## src/rtl/bcd_updown_counter_if.sv

```systemverilog
// Bus bundle for bcd_updown_counter: count control, load data, count and status.
// The counter drives q/tc/err/cout through the slave modport; the user drives
// en/dir/ld/d through the master modport.
interface bcd_updown_counter_if #(
   parameter int DIGITS = 4
);
   logic                en;
   logic                dir;
   logic                ld;
   logic [4*DIGITS-1:0] d;
   logic [4*DIGITS-1:0] q;
   logic                tc;
   logic                err;
   logic                cout;

   modport master (output en, dir, ld, d, input q, tc, err, cout);
   modport slave  (input en, dir, ld, d, output q, tc, err, cout);
endinterface

```

## src/rtl/bcd_updown_counter.sv

```systemverilog
// Multi-digit BCD up/down counter with count enable, synchronous parallel load
// with digit validation, terminal-count pulse and cascade carry/borrow.
// Optional feature macro: BCD_UPDOWN_COUNTER_SAT_EN -- when defined the count
// saturates at all-9s (up) or 0 (down) instead of wrapping, and cout is tied low.
module bcd_updown_counter #(
   parameter int DIGITS = 4
) (
   input  logic                clk,
   input  logic                clr,
   bcd_updown_counter_if.slave bus
);
   localparam int           W         = 4 * DIGITS;
   localparam logic [W-1:0] ALL_NINES = {DIGITS{4'h9}};

   logic [W-1:0] q_q, q_d;
   logic         tc_q, tc_d;
   logic         err_q, err_d;
   logic [W-1:0] inc_val, dec_val, load_val;
   logic         load_bad;
   logic         at_max, at_zero;

   assign at_max  = (q_q == ALL_NINES);
   assign at_zero = (q_q == '0);

   // Decimal +1 and -1 of the current count, rippling carry/borrow one nibble at a time.
   always_comb begin : arith
      logic carry;
      logic borrow;
      // NOTE: every variable written here gets a default first, so no path leaves it unassigned and no latch is inferred.
      inc_val = q_q;
      dec_val = q_q;
      carry   = 1'b1;
      borrow  = 1'b1;
      for (int k = 0; k < DIGITS; k++) begin
         if (carry) begin
            if (q_q[4*k +: 4] == 4'd9) begin
               inc_val[4*k +: 4] = 4'd0;
            end else begin
               inc_val[4*k +: 4] = q_q[4*k +: 4] + 4'd1;
               carry             = 1'b0;
            end
         end
         if (borrow) begin
            if (q_q[4*k +: 4] == 4'd0) begin
               dec_val[4*k +: 4] = 4'd9;
            end else begin
               dec_val[4*k +: 4] = q_q[4*k +: 4] - 4'd1;
               borrow            = 1'b0;
            end
         end
      end
   end

   // Load value with every non-decimal digit forced to 0, plus the invalid-digit flag.
   always_comb begin : sanitise
      load_val = bus.d;
      load_bad = 1'b0;
      for (int k = 0; k < DIGITS; k++) begin
         if (bus.d[4*k +: 4] > 4'd9) begin
            load_val[4*k +: 4] = 4'd0;
            load_bad           = 1'b1;
         end
      end
   end

   // Next count and status pulses: load beats count, count beats hold.
   always_comb begin : next_state
      q_d   = q_q;
      tc_d  = 1'b0;
      err_d = 1'b0;
      if (bus.ld) begin
         q_d   = load_val;
         err_d = load_bad;
      end else if (bus.en) begin
         if (bus.dir) begin
`ifdef BCD_UPDOWN_COUNTER_SAT_EN
            if (!at_max) q_d = inc_val;
`else
            q_d = inc_val;
`endif
            tc_d = at_max;
         end else begin
`ifdef BCD_UPDOWN_COUNTER_SAT_EN
            if (!at_zero) q_d = dec_val;
`else
            q_d = dec_val;
`endif
            tc_d = at_zero;
         end
      end
   end

   // Count and status registers, cleared asynchronously by clr.
   // NOTE: state registers use non-blocking assignments so every flop samples pre-edge values.
   always_ff @(posedge clk or negedge clr) begin : regs
      if (!clr) begin
         q_q   <= '0;
         tc_q  <= 1'b0;
         err_q <= 1'b0;
      end else begin
         q_q   <= q_d;
         tc_q  <= tc_d;
         err_q <= err_d;
      end
   end

   assign bus.q   = q_q;
   assign bus.tc  = tc_q;
   assign bus.err = err_q;

`ifdef BCD_UPDOWN_COUNTER_SAT_EN
   // A saturating counter never hands a carry on, so cascading is disabled.
   assign bus.cout = 1'b0;
`else
   // High exactly in the cycle before a wrap; feeds en of the next-higher decade group.
   assign bus.cout = bus.en & ~bus.ld & (bus.dir ? at_max : at_zero);
`endif

endmodule

```

## src/flat_wrapper.sv

```systemverilog
// flat-port wrapper written by rule: the top's interface ports become plain ports
module bcd_updown_counter_flat 
#(
   parameter int DIGITS = 4
)
  (clk, clr, bus_en, bus_dir, bus_ld, bus_d, bus_q, bus_tc, bus_err, bus_cout);
  bcd_updown_counter_if #(.DIGITS(DIGITS)) bus_i ();
  input  logic clk;
  input  logic clr;
  input wire logic [$bits(bus_i.en)-1:0] bus_en;
  input wire logic [$bits(bus_i.dir)-1:0] bus_dir;
  input wire logic [$bits(bus_i.ld)-1:0] bus_ld;
  input wire logic [$bits(bus_i.d)-1:0] bus_d;
  output wire logic [$bits(bus_i.q)-1:0] bus_q;
  output wire logic [$bits(bus_i.tc)-1:0] bus_tc;
  output wire logic [$bits(bus_i.err)-1:0] bus_err;
  output wire logic [$bits(bus_i.cout)-1:0] bus_cout;
  assign bus_i.en = bus_en;
  assign bus_i.dir = bus_dir;
  assign bus_i.ld = bus_ld;
  assign bus_i.d = bus_d;
  assign bus_q = bus_i.q;
  assign bus_tc = bus_i.tc;
  assign bus_err = bus_i.err;
  assign bus_cout = bus_i.cout;
  bcd_updown_counter #(.DIGITS(DIGITS)) u_core (.clk(clk), .clr(clr), .bus(bus_i));
endmodule
```

## config.mk

```make
export PLATFORM = ihp-sg13g2
export DESIGN_NAME = bcd_updown_counter_flat
export DESIGN_NICKNAME = d
export VERILOG_FILES = /design/src/rtl/bcd_updown_counter_if.sv /design/src/rtl/bcd_updown_counter.sv /design/src/flat_wrapper.sv
export SDC_FILE = /design/constraint.sdc
export NUM_CORES = 1
export LEC_CHECK = 0
export ABC_CLOCK_PERIOD_IN_PS = 1300
export BUFFER_PORTS_ARGS = -buffer_cell sg13g2_buf_1
export CORE_MARGIN = 18
export CORE_UTILIZATION = 37
export CTS_CLUSTER_SIZE = 7
export DETAILED_ROUTE_END_ITERATION = 6
export GPL_ROUTABILITY_DRIVEN = 0
export PLACE_DENSITY = 0.58
export SLEW_MARGIN = 10
export SYNTH_ARGS = -nofsm -noshare
export SYNTH_HDL_FRONTEND = slang
export SYNTH_SLANG_ARGS = --single-unit
```

## constraint.sdc

```tcl
create_clock -name clk -period 1.3 [get_ports clk]
set_input_delay 0.26 -clock clk [delete_from_list [all_inputs] [get_ports clk]]
set_output_delay 0.26 -clock clk [all_outputs]
set_load 0.02 [all_outputs]
```

==> impl_metrics.ini <==
[worst_setup_path]
required_ns = 1.04
end_kind = primary output
regToRegSetupSlack_ns = 0.03
cp_top_family = simple AND/OR/NAND/NOR gates
critical_path_buf_inv_count = 1
slowest_stage = nor4_2
startpoint = u_core.bus.q[4]
endpoint = bus_cout
crit_type = register to primary output
critPathArrivalTime_ns = 1.11
crit_chain = nor4_2 > nand4_1 > nand2b_1 > a21oi_2 > buf_8
reg2reg_depth = 6
slowest_delay_ns = 0.21
rr_endpoint = u_core.bus.q[15]
start_kind = register
crit_fanout = 3
path_depth = 5
r2r-start = u_core.bus.q[4]

[floorplan]
core_area_sq_um = 8317
fp.dieW_microns = 128.3
die_h_microns = 128.3
rows = 24
io_pins = 40
taps = 0
die_area_sq_um = 16470
start_util_pct = 37.91

[layout]
diodes = 0
layout.cells.non_filler = 300
layout-drive-gt1-share_pct = 7.667
finalNetCount = 321
utilization_pct = 43.13
synthToLayoutAreaGrowth_pct = 13.75

[timing]
setup_violations = 1
drv_fanout = 0
hold_viol = 0
fin_crit_sh_pct = 105.0
clock.fmax_mhz = 732.5
tightest_slew_ns = 0.2326
min_period_ns = 1.365
tns_ns = -0.06527
layout_setup_ws_ns = -0.06527
rsz0062_at_grt = yes
relSlewSlack_pct = 90.72
finalMaxSlewViolations = 0
fin_worst_skew_ns = 0.005174

[routing]
drcViolationCount = 0
via_count = 1819
routed_wl_mm = 6.794
viasPerCell = 6.063
dr.first_iter.drc_count = 83
routedWlPerCell_microns = 22.65
ant_nets = 0
dr.pass1.iters = 4

[yosys]
synth.distinct_cells = 32
synth.most_common_cell = o21ai_1
avgSynthCellArea_sq_um = 13.89
synth_top_area_cell = dfrbpq_1
ys_ff_latch = 18
synth_cells = 227
synth.top_cell.area_share_pct = 27.97
synthFlopType = dfrbpq_1
synthesis.area_sq_um = 3153
ys_warn_count = 1
synth_common_cells = o21ai_1, dfrbpq_1, a21oi_1, nand2b_1, nand3_1
synthesis.nets = 248
yosysSeqAreaShare_pct = 27.97
synth_area_leaders = dfrbpq_1, o21ai_1, mux2_1

[placed_design]
dp.cells = 287
hpwl_mm = 5.478
port_buffers = 39
dpl_worst_slack_ns = -0.04191

[clocking]
cts_hold_buffers = 0
clk_path_buf_depth = 2
clock_latency_ns = 0.19
clkTransAtPathRegs_ns = 0.04
ctsHtreeMaxLevel = 2
cts_tree = built
clock-sinks = 18
cts_made_buffers = 5
root_buffer = buf_4

[global_routing]
grt_pass1_wl_mm = 10.58
antenna_found_initial = 0
first_global_vias = 1780
grt_max_degree = 9
track_usage_pct = 5.804
grt_remaining_overflow = 0

[power]
power_mw = 2.436
p_per_area_nw_per_um2 = 679.2
peakVddDrop_mv = 4.157
leakagePower_nw = 307.2

[flow_run]
cap_violations = 0

[min_path]
hold_path.class = input pin to register

[status]
violations = negative setup slack
outcome = complete, but fails checks
-- cell type report --
class	count	area, sq um
sequential	18	887.2
inverter	11	59.88
clock buffer	5	72.58
timing repair buffer	85	656.8
fill	552	4730
clock inverter	2	10.89
multi-input combinational	179	1900
-- what timing repair did --
| action | in CTS | in global routing |
|---|---|---|
| resized for setup | 4 | 5 |
| setup buffers | 1 | 5 |
| pin swaps | 4 | 6 |
| setup endpoints to repair | 1 | 7 |
| hold endpoints to repair | 0 | 0 |
-- flip-flops by register name, indices dropped and copies added (netlist names) --
name            flops
u_core.bus.q       16
u_core.bus.tc       1
u_core.bus.err      1
-- layout by cell type, fill, tap and decap left out --
cell,synthesis,routed
xnor2_1,7,7
nand2_2,1,1
inv_1,11,13
a21o_1,4,4
and3_1,2,2
a221oi_1,7,7
nor4_1,2,2
or4_1,4,4
nand2b_1,16,16
buf_1,4,79
dfrbpq_2,0,3
o21ai_1,30,30
nor3_1,7,7
dfrbpq_1,18,15
nor2b_2,0,1
mux2_1,10,10
nor2_1,12,12
nor2b_1,6,5
buf_2,2,4
nand3_1,13,13
a21oi_1,16,15
nand2_1,9,9
a21oi_2,1,2
or2_1,5,5
and2_2,1,1
and2_1,5,5
nand3b_1,6,6
nand4_1,5,5
buf_8,6,2
nor3_2,2,2
nor4_2,2,2
buf_4,6,5
a22oi_1,6,6
-- worst min-delay path: cells and delay by family --
kind	cells	cell delay, ns
AND/OR/NAND/NOR	1	0.04
AO/OA/AOI/OAI	1	0.04
buffers and inverters	1	0.05
-- power by group --
part           internal (mW)  switching [mW]
Combinational          0.488           0.635
Sequential             0.962          0.0791
Clock                  0.146           0.126
Total                   1.60           0.840
-- worst min path at each step --
| stage | startpoint | depth (start not counted) | to |
|---|---|---|---|
| after floorplan | clr | 0 | u_core.bus.err |
| after global placement | u_core.bus.q[13] | 1 | u_core.bus.q[13] |
| after detailed placement | u_core.bus.q[13] | 1 | u_core.bus.q[13] |
| after CTS | bus_d[0] | 3 | u_core.bus.q[0] |
| after global routing | bus_d[0] | 3 | u_core.bus.q[0] |
| final | bus_d[0] | 3 | u_core.bus.q[0] |
-- routing by layer --
metal / GRT usage [%] / wire length (microns) / vias to the layer above
Metal1: - / - / 973
Metal2: 13.79 / 3469 / 817
Metal3: 9.854 / 3184 / 27
Metal4: 0 / 124 / 2
Metal5: 0 / 15 / -
-- metrics by stage --
stage          hold WS [ns]  cell area [sq um]
2_1_floorplan        0.3570               3153
3_3_place_gp         0.3558               3426
3_5_place_dp         0.3517               3426
4_1_cts              0.2409               3540
5_1_grt              0.2383               3587
6_report             0.2426               3587
-- cells by family (layout without fill, tap and decap cells) --
family,count (synthesis),after routing,share of synthesized area [%]
simple gates,98,98,30.38
flops,18,18,27.97
buf+inv,30,103,12.08
mux,10,10,5.754
compound gates,64,64,20.59
xor+xnor,7,7,3.222
(Power assumes the default switching activity.)
